**src/rtl/decode_queue.sv**
```systemverilog
// Fetch-to-decode instruction queue with delay-slot tracking for taken branches,
// branch-likely nullification and flush; redirects IF when a delay slot is secured.
module decode_queue #(
  parameter int DEPTH = 4,
  parameter int EXC_W = 5
) (
  input  logic                       clk,
  input  logic                       reset,
  input  logic                       in_valid,
  output logic                       in_ready,
  input  logic [31:0]                in_Inst,
  input  logic [31:0]                in_PC4,
  input  logic                       in_exception,
  input  logic [EXC_W-1:0]           in_ExcCode,
  output logic                       out_valid,
  input  logic                       out_ready,
  output logic [31:0]                out_Inst,
  output logic [31:0]                out_PC4,
  output logic                       out_exception,
  output logic [EXC_W-1:0]           out_ExcCode,
  output logic                       out_BD,
  input  logic                       branch_taken,
  input  logic                       nullify_ds,
  input  logic [31:0]                branch_target,
  input  logic                       flush,
  output logic                       fetch_redirect,
  output logic [31:0]                redirect_target,
  output logic [$clog2(DEPTH):0]     count
);
  localparam int PW = $clog2(DEPTH);
  localparam int CW = PW + 1;

  typedef struct packed {
    logic [31:0]      inst;
    logic [31:0]      pc4;
    logic             exc;
    logic [EXC_W-1:0] code;
  } ent_t;

  typedef enum logic [1:0] {RUN, WAIT_DS, WAIT_NULL} state_t;

  ent_t             mem [DEPTH];
  state_t           state_q, state_d;
  logic [PW-1:0]    head_q, head_d, head_p1, tail;
  logic [CW-1:0]    count_q, count_d;
  logic [31:0]      tgt_q, tgt_d;
  logic [DEPTH-1:0] bd_q, bd_d;
  logic             pop, push, wr_en, wr_bd;

  // Tail is implied by head + occupancy; a full queue wraps back onto head.
  assign tail      = head_q + count_q[PW-1:0];
  assign head_p1   = head_q + PW'(1);
  assign out_valid = (count_q != '0);
  assign pop       = out_valid & out_ready;
  assign in_ready  = (state_q != RUN) | (count_q < CW'(DEPTH)) | pop;
  assign push      = in_valid & in_ready;
  assign count     = count_q;

  assign out_Inst        = mem[head_q].inst;
  assign out_PC4         = mem[head_q].pc4;
  assign out_exception   = mem[head_q].exc;
  assign out_ExcCode     = mem[head_q].code;
  assign out_BD          = out_valid & bd_q[head_q];
  assign redirect_target = (state_q == WAIT_DS) ? tgt_q : branch_target;

  always_comb begin
    head_d         = head_q;
    count_d        = count_q;
    state_d        = state_q;
    tgt_d          = tgt_q;
    bd_d           = bd_q;
    wr_en          = 1'b0;
    wr_bd          = 1'b0;
    fetch_redirect = 1'b0;
    if (flush) begin
      head_d  = '0;
      count_d = '0;
      state_d = RUN;
    end else begin
      case (state_q)
        RUN: begin
          if (pop & branch_taken) begin
            head_d = head_p1;
            if (count_q >= CW'(2)) begin
              count_d       = CW'(1);
              bd_d[head_p1] = 1'b1;
              fetch_redirect = 1'b1;
            end else if (push) begin
              // Single-entry queue: this cycle's push lands at head_p1 as the slot.
              count_d        = CW'(1);
              wr_en          = 1'b1;
              wr_bd          = 1'b1;
              fetch_redirect = 1'b1;
            end else begin
              count_d = '0;
              tgt_d   = branch_target;
              state_d = WAIT_DS;
            end
          end else if (pop & nullify_ds) begin
            if (count_q >= CW'(2)) begin
              head_d  = head_q + PW'(2);
              count_d = count_q - CW'(2) + CW'(push);
              wr_en   = push;
            end else begin
              head_d  = head_p1;
              count_d = '0;
              if (!push) state_d = WAIT_NULL;
            end
          end else begin
            head_d  = head_q + PW'(pop);
            count_d = count_q + CW'(push) - CW'(pop);
            wr_en   = push;
          end
        end
        WAIT_DS: if (push) begin
          wr_en          = 1'b1;
          wr_bd          = 1'b1;
          count_d        = CW'(1);
          fetch_redirect = 1'b1;
          state_d        = RUN;
        end
        WAIT_NULL: if (push) state_d = RUN;
        default: state_d = RUN;
      endcase
    end
    if (wr_en) bd_d[tail] = wr_bd;
  end

  always_ff @(posedge clk or negedge reset) begin
    if (!reset) begin
      state_q <= RUN;
      head_q  <= '0;
      count_q <= '0;
      tgt_q   <= '0;
      bd_q    <= '0;
    end else begin
      state_q <= state_d;
      head_q  <= head_d;
      count_q <= count_d;
      tgt_q   <= tgt_d;
      bd_q    <= bd_d;
    end
  end

  // Payload storage is not reset; out_valid qualifies it.
  always_ff @(posedge clk) begin
    if (wr_en) mem[tail] <= '{inst: in_Inst, pc4: in_PC4, exc: in_exception, code: in_ExcCode};
  end
endmodule

```
**config.mk**
```make
export PLATFORM = asap7
export DESIGN_NAME = decode_queue
export DESIGN_NICKNAME = d
export VERILOG_FILES = /design/src/rtl/decode_queue.sv
export SDC_FILE = /design/constraint.sdc
export NUM_CORES = 1
export LEC_CHECK = 0
export BUFFER_PORTS_ARGS = -buffer_cell BUFx4_ASAP7_75t_R
export CORE_ASPECT_RATIO = 0.6
export CORE_UTILIZATION = 32
export CORNER = BC
export DETAILED_ROUTE_END_ITERATION = 10
export GPL_ROUTABILITY_DRIVEN = 0
export HOLD_SLACK_MARGIN = 3.0
export PLACE_DENSITY_LB_ADDON = 0.25
export SLEW_MARGIN = 20
export SYNTH_ARGS = -nofsm -noshare
export SYNTH_HDL_FRONTEND = slang
export SYNTH_SLANG_ARGS = --single-unit
```
**constraint.sdc**
```tcl
# times in ps, capacitances in fF
create_clock -name clk -period 320 [get_ports clk]
set_input_delay 32 -clock clk [delete_from_list [all_inputs] [get_ports clk]]
set_output_delay 32 -clock clk [all_outputs]
set_load 10 [all_outputs]
```
**asap7_excerpts/config.mk**
```make
# From asap7/config.mk (excerpt)
# The design's config.mk overrides what is set with ?=.
export DONT_USE_CELLS          = *x1p*_ASAP7* *xp*_ASAP7*
export DONT_USE_CELLS          += SDF* ICG*
export PLACE_DENSITY ?= 0.60
export MIN_ROUTING_LAYER       ?= M2
export MIN_CLK_ROUTING_LAYER   ?= M4
export MAX_ROUTING_LAYER       ?= M7
```
**asap7_excerpts/tech.lef**
```lef
# From asap7/lef/asap7_tech_1x_201209.lef (excerpt)
LAYER M1
  TYPE ROUTING ;
  DIRECTION VERTICAL ;
  PITCH 0.036 ;
  WIDTH 0.018 ;
END M1
LAYER M2
  TYPE ROUTING ;
  DIRECTION HORIZONTAL ;
  WIDTH 0.018 ;
  PITCH 0.045 0.036 ;
END M2
LAYER M3
  TYPE ROUTING ;
  DIRECTION VERTICAL ;
  PITCH 0.036 ;
  WIDTH 0.018 ;
END M3
LAYER M4
  TYPE ROUTING ;
  DIRECTION HORIZONTAL ;
  PITCH 0.048 ;
  WIDTH 0.024 ;
END M4
LAYER M5
  TYPE ROUTING ;
  DIRECTION VERTICAL ;
  PITCH 0.048 ;
  WIDTH 0.024 ;
END M5
LAYER M6
  TYPE ROUTING ;
  DIRECTION HORIZONTAL ;
  PITCH 0.064 ;
  WIDTH 0.032 ;
END M6
LAYER M7
  TYPE ROUTING ;
  DIRECTION VERTICAL ;
  PITCH 0.064 ;
  WIDTH 0.032 ;
  TYPE ROUTING ;
  DIRECTION VERTICAL ;
END M7
# From asap7/lef/asap7sc7p5t_28_R_1x_220121a.lef (excerpt)
SITE asap7sc7p5t
  CLASS CORE ;
  SIZE 0.054 BY 0.270 ;
END asap7sc7p5t
```
**asap7_excerpts/setRC.tcl**
```tcl
# From asap7/setRC.tcl (excerpt)
# kohm/um and fF/um, for estimates until the routed wires are extracted.
set_layer_rc -layer M2 -resistance 4.62311E-02 -capacitance 1.84542E-01
set_layer_rc -layer M3 -resistance 3.63251E-02 -capacitance 1.53955E-01
set_layer_rc -layer M4 -resistance 2.03083E-02 -capacitance 1.89434E-01
set_layer_rc -layer M5 -resistance 1.93005E-02 -capacitance 1.71593E-01
set_layer_rc -layer M6 -resistance 1.18619E-02 -capacitance 1.76146E-01
set_layer_rc -layer M7 -resistance 1.25311E-02 -capacitance 1.47030E-01
set_wire_rc -signal -resistance 3.23151E-02 -capacitance 1.73323E-01
set_wire_rc -clock -resistance 5.13971E-02 -capacitance 1.44549E-01
```
**asap7_excerpts/cells.lib**
```liberty
/* An excerpt, not the whole library; the values are those that the flow read. Cells: for some kinds
   of gate, the type with the most instances after synthesis (run 1). It also covers part of the
   worst setup path after layout (run 1). Delay tables are given for some arcs of that path, cut to
   the rows and columns near its slews and loads. Where several tables fit an arc's edges, the
   slowest sets its delay; tables that set no delay on this path are left out. The other tables are
   samples, cut to their first index points. All files have the units and conditions of the first.
   Everything else is left out. */
/* asap7/lib/NLDM/asap7sc7p5t_AO_RVT_FF_nldm_211120.lib.gz */
library (asap7sc7p5t_AO_RVT_FF_nldm_211120) {
  delay_model : table_lookup;
  capacitive_load_unit (1,ff);
  leakage_power_unit : "1pW";
  time_unit : "1ps";
  voltage_unit : "1V";
  nom_temperature : 0;
  nom_voltage : 0.77;
  operating_conditions (PVT_0P77V_0C) {
    process : 1;
    temperature : 0;
    voltage : 0.77;
  }
  lu_table_template (delay_template_7x7_x1) {
    variable_1 : input_net_transition;
    variable_2 : total_output_net_capacitance;
  }
  power_lut_template (power_template_7x7_x1) {
    variable_1 : input_transition_time;
    variable_2 : total_output_net_capacitance;
  }
  cell (AO21x1_ASAP7_75t_R) {
    area : 0.08748;
    leakage_power () {
      value : 82.0151;
    }
    pin (Y) {
      direction : output;
      function : "(A1 * A2) + (B)";
      timing () {
        related_pin : "B";
        timing_sense : positive_unate;
        timing_type : combinational;
        when : "(!A1 * A2)";
        cell_rise (delay_template_7x7_x1) {
          index_1 ("10, 20");
          index_2 ("0.72, 1.44, 2.88");
          values ( \
            "11.8318, 13.9384, 17.8686", \
            "13.9533, 16.1035, 20.0729" \
          );
        }
      }
      internal_power () {
        related_pin : "B";
        when : "(!A1 * !A2)";
        rise_power (power_template_7x7_x1) {
          index_1 ("5, 10, 20");
          index_2 ("0.72, 1.44, 2.88");
          values ( \
            "0.124563, 0.130423, 0.135505", \
            "0.118582, 0.123404, 0.128664", \
            "0.11508, 0.119451, 0.125006" \
          );
        }
      }
    }
    pin (A1) {
      direction : input;
      capacitance : 0.620008;
    }
    pin (A2) {
      direction : input;
      capacitance : 0.634173;
    }
    pin (B) {
      direction : input;
      capacitance : 0.634463;
    }
  }
}
/* asap7/lib/NLDM/asap7sc7p5t_INVBUF_RVT_FF_nldm_220122.lib.gz */
library (asap7sc7p5t_INVBUF_RVT_FF_nldm_211120) {
  lu_table_template (delay_template_7x7_x1) {
    variable_1 : input_net_transition;
    variable_2 : total_output_net_capacitance;
  }
  cell (BUFx4_ASAP7_75t_R) {
    area : 0.10206;
    pin (Y) {
      direction : output;
      function : "A";
      timing () {
        related_pin : "A";
        timing_sense : positive_unate;
        timing_type : combinational;
        cell_rise (delay_template_7x7_x1) {
          index_1 ("5, 10, 20, 40");
          index_2 ("2.88, 5.76, 11.52");
          values ( \
            "17.9418, 20.6091, 25.1072", \
            "19.4929, 22.2241, 26.7628", \
            "22.6094, 25.2545, 29.7397", \
            "27.7883, 30.476, 35.002" \
          );
        }
      }
    }
    pin (A) {
      direction : input;
      capacitance : 0.581966;
    }
  }
  cell (INVx1_ASAP7_75t_R) {
    area : 0.04374;
    leakage_power () {
      value : 32.6162;
    }
    pin (Y) {
      direction : output;
      function : "!A";
    }
    pin (A) {
      direction : input;
      capacitance : 0.683716;
    }
  }
}
/* asap7/lib/NLDM/asap7sc7p5t_OA_RVT_FF_nldm_211120.lib.gz */
library (asap7sc7p5t_OA_RVT_FF_nldm_211120) {
  lu_table_template (delay_template_7x7_x1) {
    variable_1 : input_net_transition;
    variable_2 : total_output_net_capacitance;
  }
  cell (OA211x2_ASAP7_75t_R) {
    area : 0.11664;
    pin (Y) {
      direction : output;
      function : "(A1 * B * C) + (A2 * B * C)";
      timing () {
        related_pin : "B";
        timing_sense : positive_unate;
        timing_type : combinational;
        when : "(A1 * !A2 * C)";
        cell_rise (delay_template_7x7_x1) {
          index_1 ("20, 40");
          index_2 ("1.44, 2.88");
          values ( \
            "23.1398, 26.0131", \
            "26.4805, 29.3783" \
          );
        }
      }
    }
    pin (A1) {
      direction : input;
      capacitance : 0.541166;
    }
    pin (A2) {
      direction : input;
      capacitance : 0.570419;
    }
    pin (B) {
      direction : input;
      capacitance : 0.437017;
    }
    pin (C) {
      direction : input;
      capacitance : 0.447261;
    }
  }
}
/* asap7/lib/NLDM/asap7sc7p5t_SIMPLE_RVT_FF_nldm_211120.lib.gz */
library (asap7sc7p5t_SIMPLE_RVT_FF_nldm_250407) {
  lu_table_template (delay_template_7x7) {
    variable_1 : input_net_transition;
    variable_2 : total_output_net_capacitance;
  }
  cell (NAND2x1_ASAP7_75t_R) {
    area : 0.08748;
    pin (Y) {
      direction : output;
      function : "(!A) + (!B)";
      timing () {
        related_pin : "A";
        timing_sense : negative_unate;
        timing_type : combinational;
        cell_rise (delay_template_7x7) {
          index_1 ("80, 160");
          index_2 ("0.72, 1.44");
          values ( \
            "22.6271, 26.6672", \
            "31.9254, 37.2873" \
          );
        }
      }
    }
    pin (A) {
      direction : input;
      capacitance : 1.07898;
    }
    pin (B) {
      direction : input;
      capacitance : 1.08055;
    }
  }
}
/* asap7/lib/NLDM/asap7sc7p5t_SEQ_RVT_FF_nldm_220123.lib */
library (asap7sc7p5t_SEQ_RVT_FF_nldm_220123) {
  power_lut_template (passive_power_template_7x1) {
    variable_1 : input_transition_time;
  }
  cell (DFFHQNx1_ASAP7_75t_R) {
    area : 0.2916;
    leakage_power () {
      value : 150.698;
    }
    pin (QN) {
      direction : output;
      function : "IQN";
    }
    pin (CLK) {
      direction : input;
      capacitance : 0.52201;
      internal_power () {
        when : "(!D * !QN)";
        fall_power (passive_power_template_7x1) {
          index_1 ("5, 10, 20");
          values ( \
            "0.729938, 0.724046, 0.718802" \
          );
        }
      }
    }
    pin (D) {
      direction : input;
      capacitance : 0.62135;
    }
    ff (IQN,IQNN) {
      clocked_on : "CLK";
      next_state : "!D";
    }
  }
}
```
The excerpt's cells in the synthesized netlist (run 1)
cells by type
  cell type         number  total area (µm²)
  AO21x1            382     33.417
  DFFHQNx1          280     81.648
  INVx1             224     9.798
  NAND2x1           116     10.148
  OA211x2           75      8.748
  other types (39)  775     87.305
  total             1852    231.064

Slew, load and delay along the final worst setup path (run 1)
Extracted parasitics: loads include the wires, and delays are computed at the effective capacitance, not at the whole load.

start of the path
  path kind = register to output
  clock arrival at the launching flip-flop = 68.1 ps

arcs
  cell type    arc        edges         input wire delay (ps)  slew at the input (ps)  load (fF)  arc delay (ps)  output arrival (ps)
  DFFASRHQNx1  CLK to QN  rise to fall  0.0                    15.3                    3.75       52.5            120.6
  BUFx10       A to Y     fall to fall  0.4                    32.3                    35.32      28.5            149.5
  BUFx12f      A to Y     fall to fall  4.1                    28.9                    59.39      21.4            175.1
  NAND2x1      A to Y     fall to rise  33.6                   107.5                   0.58       25.0            233.7
  OA211x2      B to Y     rise to rise  0.1                    24.9                    1.06       23.2            256.9
  AO21x1       B to Y     rise to rise  0.1                    11.3                    1.06       13.0            270.0
  BUFx4        A to Y     rise to rise  0.2                    10.3                    10.64      24.9            295.1

end of the path
  data arrival time = 297.6 ps
  required time = 288.0 ps
  path slack = -9.6 ps

==> metrics.cfg, run 1 <==
[outcome]
violations = setup timing
status = complete, but fails checks

[drt]
final_antenna_net_count = 0
totalWireLength_um = 6010
dr_total_vias = 18300
first_pass_iters = 5
drt-vias-per-instance = 7.38
avgRoutedWirePerCell_um = 2.43
first_iter_violations = 371
drc_errors = 0

[die]
rows = 76
io_pins = 218
dieArea_um2 = 837
core_um2 = 710
die_w_um = 36.7
dieHeight_um = 22.8
initial_utilization_pct = 32.5

[finish]
design_area_um2 = 279
fillers = 3439
layout.cells.non_filler = 2475
syn2layout_area_growth_pct = 20.6
multi_input_area_um2 = 109
final_core_util_pct = 39.2
drive_above_1_share_pct = 33.9
nNetsFinal = 2384
diodes = 0
seqCellArea_um2 = 97.9

[power]
p_leak_nw = 170
finalPower_mw = 9.34
ir_drop_uv = 12100
p_per_area_nw_per_um2 = 33500

[setup_path]
r2r_slack_ps = 19
crit_family = buffers and inverters
cp-start-kind = flip-flop
r2r_end = mem[2][41]
crit_fanout = 60
critical_path.cell_chain = BUFx10 -> BUFx12f -> NAND2x1 -> OA211x2 -> AO21x1 -> BUFx4
ff2ff_path_depth = 6
worstPathRequired_ps = 288
max_stage_delay_ps = 53
cp.arrival_ps = 298
critPathLaunch = head_q[0]
crit_type = reg2out
end_kind = output port
crit_end = out_ExcCode[4]
crit_slowest_cell = DFFASRHQNx1
path_depth = 6
rr_startpoint = count[1]
path_buf_inv = 3

[sta]
hold_viol_final = 0
fin_skew_ps = 7.38
min_period_ps = 330
whs_ps = 5.31
period_share_pct = 103
rsz0062_at_grt = yes
clock.fmax_mhz = 3030
setup_violations = 12
setup_ws_ps = -9.56
maxSlewViolCount = 0
worst_pin_slew_ps = 176
max-slew-margin-rel_pct = 45.0

[placement]
place_area_um2 = 252
dp_cells = 2190
portBuffers = 217
dp_hpwl_um = 3630

[run]
maxCapViolCount = 0

[grt]
grt_max_degree = 77
track_usage_pct = 8.39
grt_pass1_wl_um = 9140
grt-ovfl-total = 0
grt_pass1_vias = 16900

[clock_tree]
cts-root-buf = BUFx8
insertion_delay_ps = 70
cts_tree = done
clock_sinks = 323
path_clk_slew_ps = 20
cts_max_path_buffers = 3
cts-buffers-inserted = 18
htree_levels = 1

[yosys]
avgSynthCellArea_um2 = 0.125
yosys_warnings = 1
synth_common_cells = AO21x1 (382), DFFHQNx1 (280), INVx1 (224), AND3x1 (214), BUFx2 (126)
synth_area_um2 = 231
synth_cell_types = 44
synth_top_cell_area_share_pct = 35.3
ys.flop_type = DFFHQNx1
synth_cells = 1852
yosysTopAreaCell = DFFHQNx1
ys_async_sr_fraction_pct = 13.3
seq_area_frac_synth_pct = 42.4
synth_most_common_cell = AO21x1
ys_ff_latch = 323
synth.area.top_cells = DFFHQNx1 (35%), AO21x1 (14%), AND3x1 (8.1%)

[min_path]
min_path_cells = 4
worstHoldPathType = in2reg

## layout make-up
| cell class | count | area share [%] |
|---|---|---|
| repair buffers | 517 | 16.9 |
| well taps | 191 | 2.00 |
| clock inverters | 4 | 0.288 |
| flip-flops and latches | 323 | 35.1 |
| multi-input cells | 1147 | 39.2 |
| tie cells | 43 | 0.675 |
| inverters | 224 | 3.52 |
| clock buffers | 26 | 2.31 |
## timing repair
action	CTS	global route
setup endpoints to repair	62	70
hold buffers	235	13
setup buffers	1	6
endpoints found under the hold margin	361	13
gates resized for setup	1	16
pin swaps	0	3
## report_power, final
group | switching (mW) | internal, mW
registers | 0.452 | 2.79
clock network | 0.558 | 0.565
logic | 2.87 | 2.10
total | 3.88 | 5.46
## worst min path at each step
stage | start | end | slack, ps
floorplan | reset | bd_q[0] | 15
global route | in_ExcCode[2] | mem[2][2] | 3
global placement | mem[3][16] | mem[3][16] | 44
detailed placement | mem[3][54] | mem[3][54] | 44
finish | in_PC4[5] | mem[1][11] | 5
CTS | in_ExcCode[1] | mem[1][1] | 3
## metal layers
| layer | GRT usage, % | up-vias | wire length [um] |
|---|---|---|---|
| M1 | - | 6984 | - |
| M2 | 21.5 | 10000 | 2600 |
| M3 | 16.0 | 1078 | 2710 |
| M4 | 1.79 | 185 | 501 |
| M5 | 1.72 | 0 | 195 |
| M6 | 0 | 0 | 0 |
| M7 | 0 | - | 0 |
## sequential cells by signal, indices dropped and copies added, names as in the netlist
| name | count |
|---|---|
| mem | 280 |
| tgt_q | 32 |
| bd_q | 4 |
| count | 3 |
| head_q | 2 |
| state_q | 2 |
## worst reg2reg max path, delay by kind of cell, from the launching register on
kind	cells	stage delay, ps
buffers and inverters	1	26
DFF	1	76
AOI/OAI and AO/OA	1	18
and+or+nand+nor	4	174
## metrics by stage
stage	TNS (ps)	setup slack, ps
after floorplan	0	23.1
after global placement	0	35.8
after detailed placement	0	37.8
after CTS	0	0.430
after global routing	-26.6	-5.85
final	-61.3	-9.56
## placed cells by master, fill, tap and decap left out, drive strengths merged, types with 2 or more instances in the layout
master / synthesis / routed
INV: 224 / 226
NAND2: 120 / 120
AND2: 12 / 12
OR3: 9 / 9
OR2: 2 / 2
DFFHQN: 280 / 280
TIEHI: 1 / 43
NOR2: 106 / 106
OA211: 75 / 75
OR4: 2 / 2
AO32: 3 / 3
XOR2: 3 / 3
CKINVDC: 0 / 2
AO221: 2 / 2
DFFASRHQN: 43 / 43
AO21: 459 / 459
AND5: 2 / 2
OR5: 2 / 2
AOI21: 77 / 77
OAI21: 2 / 2
BUF: 157 / 543
AND3: 214 / 214
OA21: 39 / 39
XNOR2: 7 / 7
## logic make-up after synthesis
| logic type | Yosys count | share of synthesized area, % |
|---|---|---|
| AND/OR/NAND/NOR | 471 | 18.2 |
| other | 1 | 0.0189 |
| flip-flops | 323 | 42.4 |
| adder cells (fa/ha/maj) | 1 | 0.0883 |
| buffers and inverters | 381 | 10.4 |
| XOR/XNOR | 10 | 0.700 |
| AO/OA/AOI/OAI | 665 | 28.2 |
Power figures use the tool's default switching activity.
==> run 2: changes to the inputs <==
Settings changed: CORE_ASPECT_RATIO 0.6 to not set.
==> metrics.cfg, run 2 (synthesis gave the netlist of run 1 again) <==
[outcome]
status = finished clean

[sta]
hold_viol_final = 0
worst_pin_slew_ps = 168
clock.fmax_mhz = 3210
maxSlewViolCount = 0
period_share_pct = 97.2
rsz0062_at_grt = no
setup_violations = 0
max-slew-margin-rel_pct = 47.5
fin_skew_ps = 6.67
min_period_ps = 311

[clock_tree]
htree_levels = 1
clock_sinks = 323
path_clk_slew_ps = 21
cts-buffers-inserted = 19
insertion_delay_ps = 68
cts-root-buf = BUFx8
cts_max_path_buffers = 3
cts_tree = done

[power]
internal_power_mw = 5.61
p_per_area_nw_per_um2 = 33500
pwr-share-seq_pct = 34.1
p_leak_nw = 176
switching_share_pct = 41.1
clkPwrFrac_pct = 12.5
finalPower_mw = 9.54
power_frac_comb_pct = 53.5
p_switching_mw = 3.92
ir_drop_uv = 12200

[drt]
totalWireLength_um = 6160
drt-vias-per-instance = 7.13
avgRoutedWirePerCell_um = 2.39
first_iter_violations = 379
first_pass_iters = 4
drc_errors = 0
dr_total_vias = 18300
final_antenna_net_count = 0

[die]
die_w_um = 28.9
dieHeight_um = 28.9
io_pins = 218
rows = 99
dieArea_um2 = 834
initial_utilization_pct = 32.2
core_um2 = 717

[placement]
dp_cells = 2249
portBuffers = 217
dp_hpwl_um = 3480

[finish]
final_cell_mix = AO21x1 (382), DFFHQNx1 (280), BUFx2 (274)
diodes = 0
layout_commonest_cell = AO21x1
largest_reg_flops = 280
fillers = 3552
layout.cells.non_filler = 2574
drive_above_1_share_pct = 35.1
reg_top3 = mem: 280 flops, tgt_q: 32 flops, bd_q: 4 flops
syn2layout_area_growth_pct = 23.2
largest_register = mem
nNetsFinal = 2424

[setup_path]
crit_type = reg2out
crit_fanout = 32
r2r_slack_ps = 41
r2r_end = mem[0][10]
ff2ff_path_depth = 7
end_kind = output port
cp.arrival_ps = 279
worstPathRequired_ps = 288
rr_startpoint = head_q[0]
cp-start-kind = flip-flop

[grt]
grt_pass1_vias = 16900
grt_max_degree = 72
grt-ovfl-total = 0
grt_pass1_wl_um = 9110
track_usage_pct = 8.41

[min_path]
min-delay-start = in_PC4[20]
min_path_cells = 4
worstHoldPathType = in2reg
min_to = mem[1][26]

[run]
maxCapViolCount = 0

-- run 2: how the worst max path moves through the flow --
stage	from	end	slack, ps	depth (start not counted)
after floorplan	count[0]	count[2]	23	11
final	head_q[0]	out_PC4[3]	9	6
after detailed placement	count[0]	count[2]	46	10
after global placement	count[0]	count[2]	47	10
after CTS	head_q[0]	out_Inst[29]	-3	6
after global routing	head_q[0]	out_PC4[12]	0.7	6
-- run 2: stage by stage --
step	setup TNS [ps]	instance area [um2]	setup WS, ps	hold WS (ps)	utilization [%]
CTS	-38.5	281	-3.22	3.04	39.2
detailed placement	0	254	45.7	44.3	35.3
global route	0	285	0.699	3.08	39.7
floorplan	0	233	23.1	15.1	-
finish	0	285	8.89	5.08	39.7
global placement	0	254	47.1	44.2	35.3
-- run 2: power by group through the flow --
stage,clock network (mW),logic (mW),registers (mW)
floorplan,0,4.01,3.25
global placement,0,4.79,3.30
detailed placement,0,4.82,3.30
CTS,1.21,4.99,3.25
global route,1.25,5.30,3.28
finish,1.19,5.10,3.25
-- run 2: what timing repair did --
| item | in CTS | in global routing |
|---|---|---|
| endpoints found under the setup margin | 34 | 85 |
| pin swaps | 0 | 1 |
| setup buffers | 0 | 13 |
| hold buffers | 269 | 2 |
| cloned | 0 | 8 |
| resized for setup | 7 | 29 |
| hold endpoints to repair | 360 | 3 |
-- run 2: area by class of cell --
class | count | area, um2 | share of cell area, %
inverters | 224 | 9.83 | 3.45
multi-input cells | 1147 | 109 | 38.3
flip-flops and latches | 323 | 97.9 | 34.4
tie cells | 43 | 1.88 | 0.661
repair buffers | 556 | 50.9 | 17.9
well taps | 248 | 7.23 | 2.54
clock buffers | 27 | 6.98 | 2.45
clock inverters | 6 | 0.729 | 0.256
-- run 2: critical path: stages (launching register included) --
cell and delay (ps):
DFFASRHQNx1 52, BUFx12 28, BUFx16f 28, NAND2x1 15, OA211x2 21, AO21x1 14
BUFx4 27
-- run 2: layer usage --
layer  up-vias  wire length [um]  global-route usage, %
M3        1058              2860                   16.7
M7           -                 0                      0
M4         137               617                   2.21
M2       10100              2570                   20.9
M1        7066                 -                      -
M6           0                 0                      0
M5           0               111                   1.11
==> run 3: changes to the inputs <==
Settings changed: SLEW_MARGIN 20 to 0.
Clock period 320 ps to 350 ps, I/O delays scaled along.
==> metrics.cfg, run 3 (synthesis gave the netlist of run 1 again) <==
[sta]
rsz0062_at_grt = no
tns_ps = -76.3
min_period_ps = 363
setup_violations = 12
setup_ws_ps = -12.6
max-slew-margin-rel_pct = 38.1
hold_viol_final = 0
clock.fmax_mhz = 2760
worst_pin_slew_ps = 198
maxSlewViolCount = 0
period_share_pct = 104
fin_skew_ps = 6.54

[power]
p_switching_mw = 3.53
ir_drop_uv = 12700
pwr-share-seq_pct = 35.0
p_per_area_nw_per_um2 = 30500
switching_share_pct = 41.6
clkPwrFrac_pct = 12.2
power_frac_comb_pct = 52.8
p_leak_nw = 167
internal_power_mw = 4.96

[placement]
dp_cells = 2240
dp_hpwl_um = 3430
portBuffers = 217
pre_cts_ws_ps = 64.8

[clock_tree]
cts_tree = done
cts-buffers-inserted = 19
cts-root-buf = BUFx8
insertion_delay_ps = 69
clock_sinks = 323
cts_max_path_buffers = 3
path_clk_slew_ps = 16
htree_levels = 1

[finish]
diodes = 0
layout.cells.non_filler = 2529
reg_top3 = mem: 280 flops, tgt_q: 32 flops, bd_q: 4 flops
drive_above_1_share_pct = 33.8
largest_reg_flops = 280
syn2layout_area_growth_pct = 20.5
final_cell_mix = AO21x1 (382), DFFHQNx1 (280), BUFx2 (259)
nNetsFinal = 2379
largest_register = mem
layout_commonest_cell = AO21x1

[setup_path]
crit_type = reg2out
cp.arrival_ps = 328
r2r_slack_ps = 41
crit_fanout = 66
worstPathRequired_ps = 315
path_depth = 6
critical_path.cell_chain = BUFx6f -> BUFx12f -> NAND2x1 -> OA211x2 -> AO21x1 -> BUFx4
ff2ff_path_depth = 6
cp-start-kind = flip-flop
crit_family = buffers and inverters
path_buf_inv = 3
max_stage_delay_ps = 50
end_kind = output port
crit_slowest_cell = DFFASRHQNx1

[drt]
drc_errors = 0
first_iter_violations = 345
drt-vias-per-instance = 7.14
first_pass_iters = 4
dr_total_vias = 18000
totalWireLength_um = 5960
avgRoutedWirePerCell_um = 2.36
final_antenna_net_count = 0

[die]
io_pins = 218
core_um2 = 717
initial_utilization_pct = 32.2
die_w_um = 28.9
dieArea_um2 = 834
dieHeight_um = 28.9
rows = 99

[grt]
grt_pass1_wl_um = 9040
grt_max_degree = 76
track_usage_pct = 8.38
grt-ovfl-total = 0
grt_pass1_vias = 16900

[run]
maxCapViolCount = 0

[min_path]
worstHoldPathType = in2reg
min_path_cells = 4

[outcome]
violations = setup timing
status = complete, but fails checks

## run 3: path summary, 6_finish.rpt
check / end / from
min in group asynchronous: tgt_q[1] / reset
min reg2reg: mem[3][40] / mem[3][40]
min: mem[2][57] / in_Inst[19]
max reg2reg: mem[2][32] / count[1]
max in group asynchronous: state_q[0] / reset
max: out_PC4[2] / head_q[0]
## run 3: metal layers
layer  GRT usage, %  routed length (um)  vias to the layer above  part of all wire [%]
M7                0                   0                        -                     0
M2             20.3                2430                     9898                    41
M3             16.9                2830                     1028                    47
M4             2.14                 557                      146                   9.3
M5             1.34                 136                        0                   2.3
M6                0                   0                        0                     0
M1                -                   -                     6975                     -
## run 3: power by group through the flow
stage	Combinational, mW	Sequential, mW	Clock (mW)
3_5_place_dp	4.39	3.02	0
6_report	4.48	2.97	1.04
4_1_cts	4.49	2.98	1.05
2_1_floorplan	3.67	2.97	0
3_3_place_gp	4.37	3.02	0
5_1_grt	4.66	3.00	1.09
## run 3: final cells by class
cell class                      count  area (um2)
Clock inverter                      7       0.642
Inverter                          224        9.83
Tap cell                          248        7.23
Fill cell                        3589         439
Tie cell                           43        1.88
Multi-Input combinational cell   1147         109
Sequential cell                   323        97.9
Timing Repair Buffer              511        45.4
Clock buffer                       26        6.37
## run 3: stage by stage
| step | area [um2] | hold WS [ps] | util (%) | power [mW] |
|---|---|---|---|---|
| after floorplan | 233 | 18.1 | - | 6.64 |
| after global placement | 253 | 44.2 | 35.2 | 7.39 |
| after detailed placement | 253 | 44.2 | 35.2 | 7.42 |
| after CTS | 278 | 3.06 | 38.7 | 8.52 |
| after global routing | 278 | 3.03 | 38.8 | 8.76 |
| final | 278 | 5.56 | 38.8 | 8.49 |
## run 3: tightest hold or removal path: stages
cell and delay, ps:
BUFx2 10, BUFx4 17, AND3x1 11, AO21x2 14
## run 3: timing repair
| item | CTS | global route |
|---|---|---|
| gates resized for setup | 0 | 6 |
| setup endpoints to repair | 0 | 39 |
| hold buffers | 251 | 3 |
| setup buffers | 0 | 2 |
| endpoints found under the hold margin | 359 | 4 |
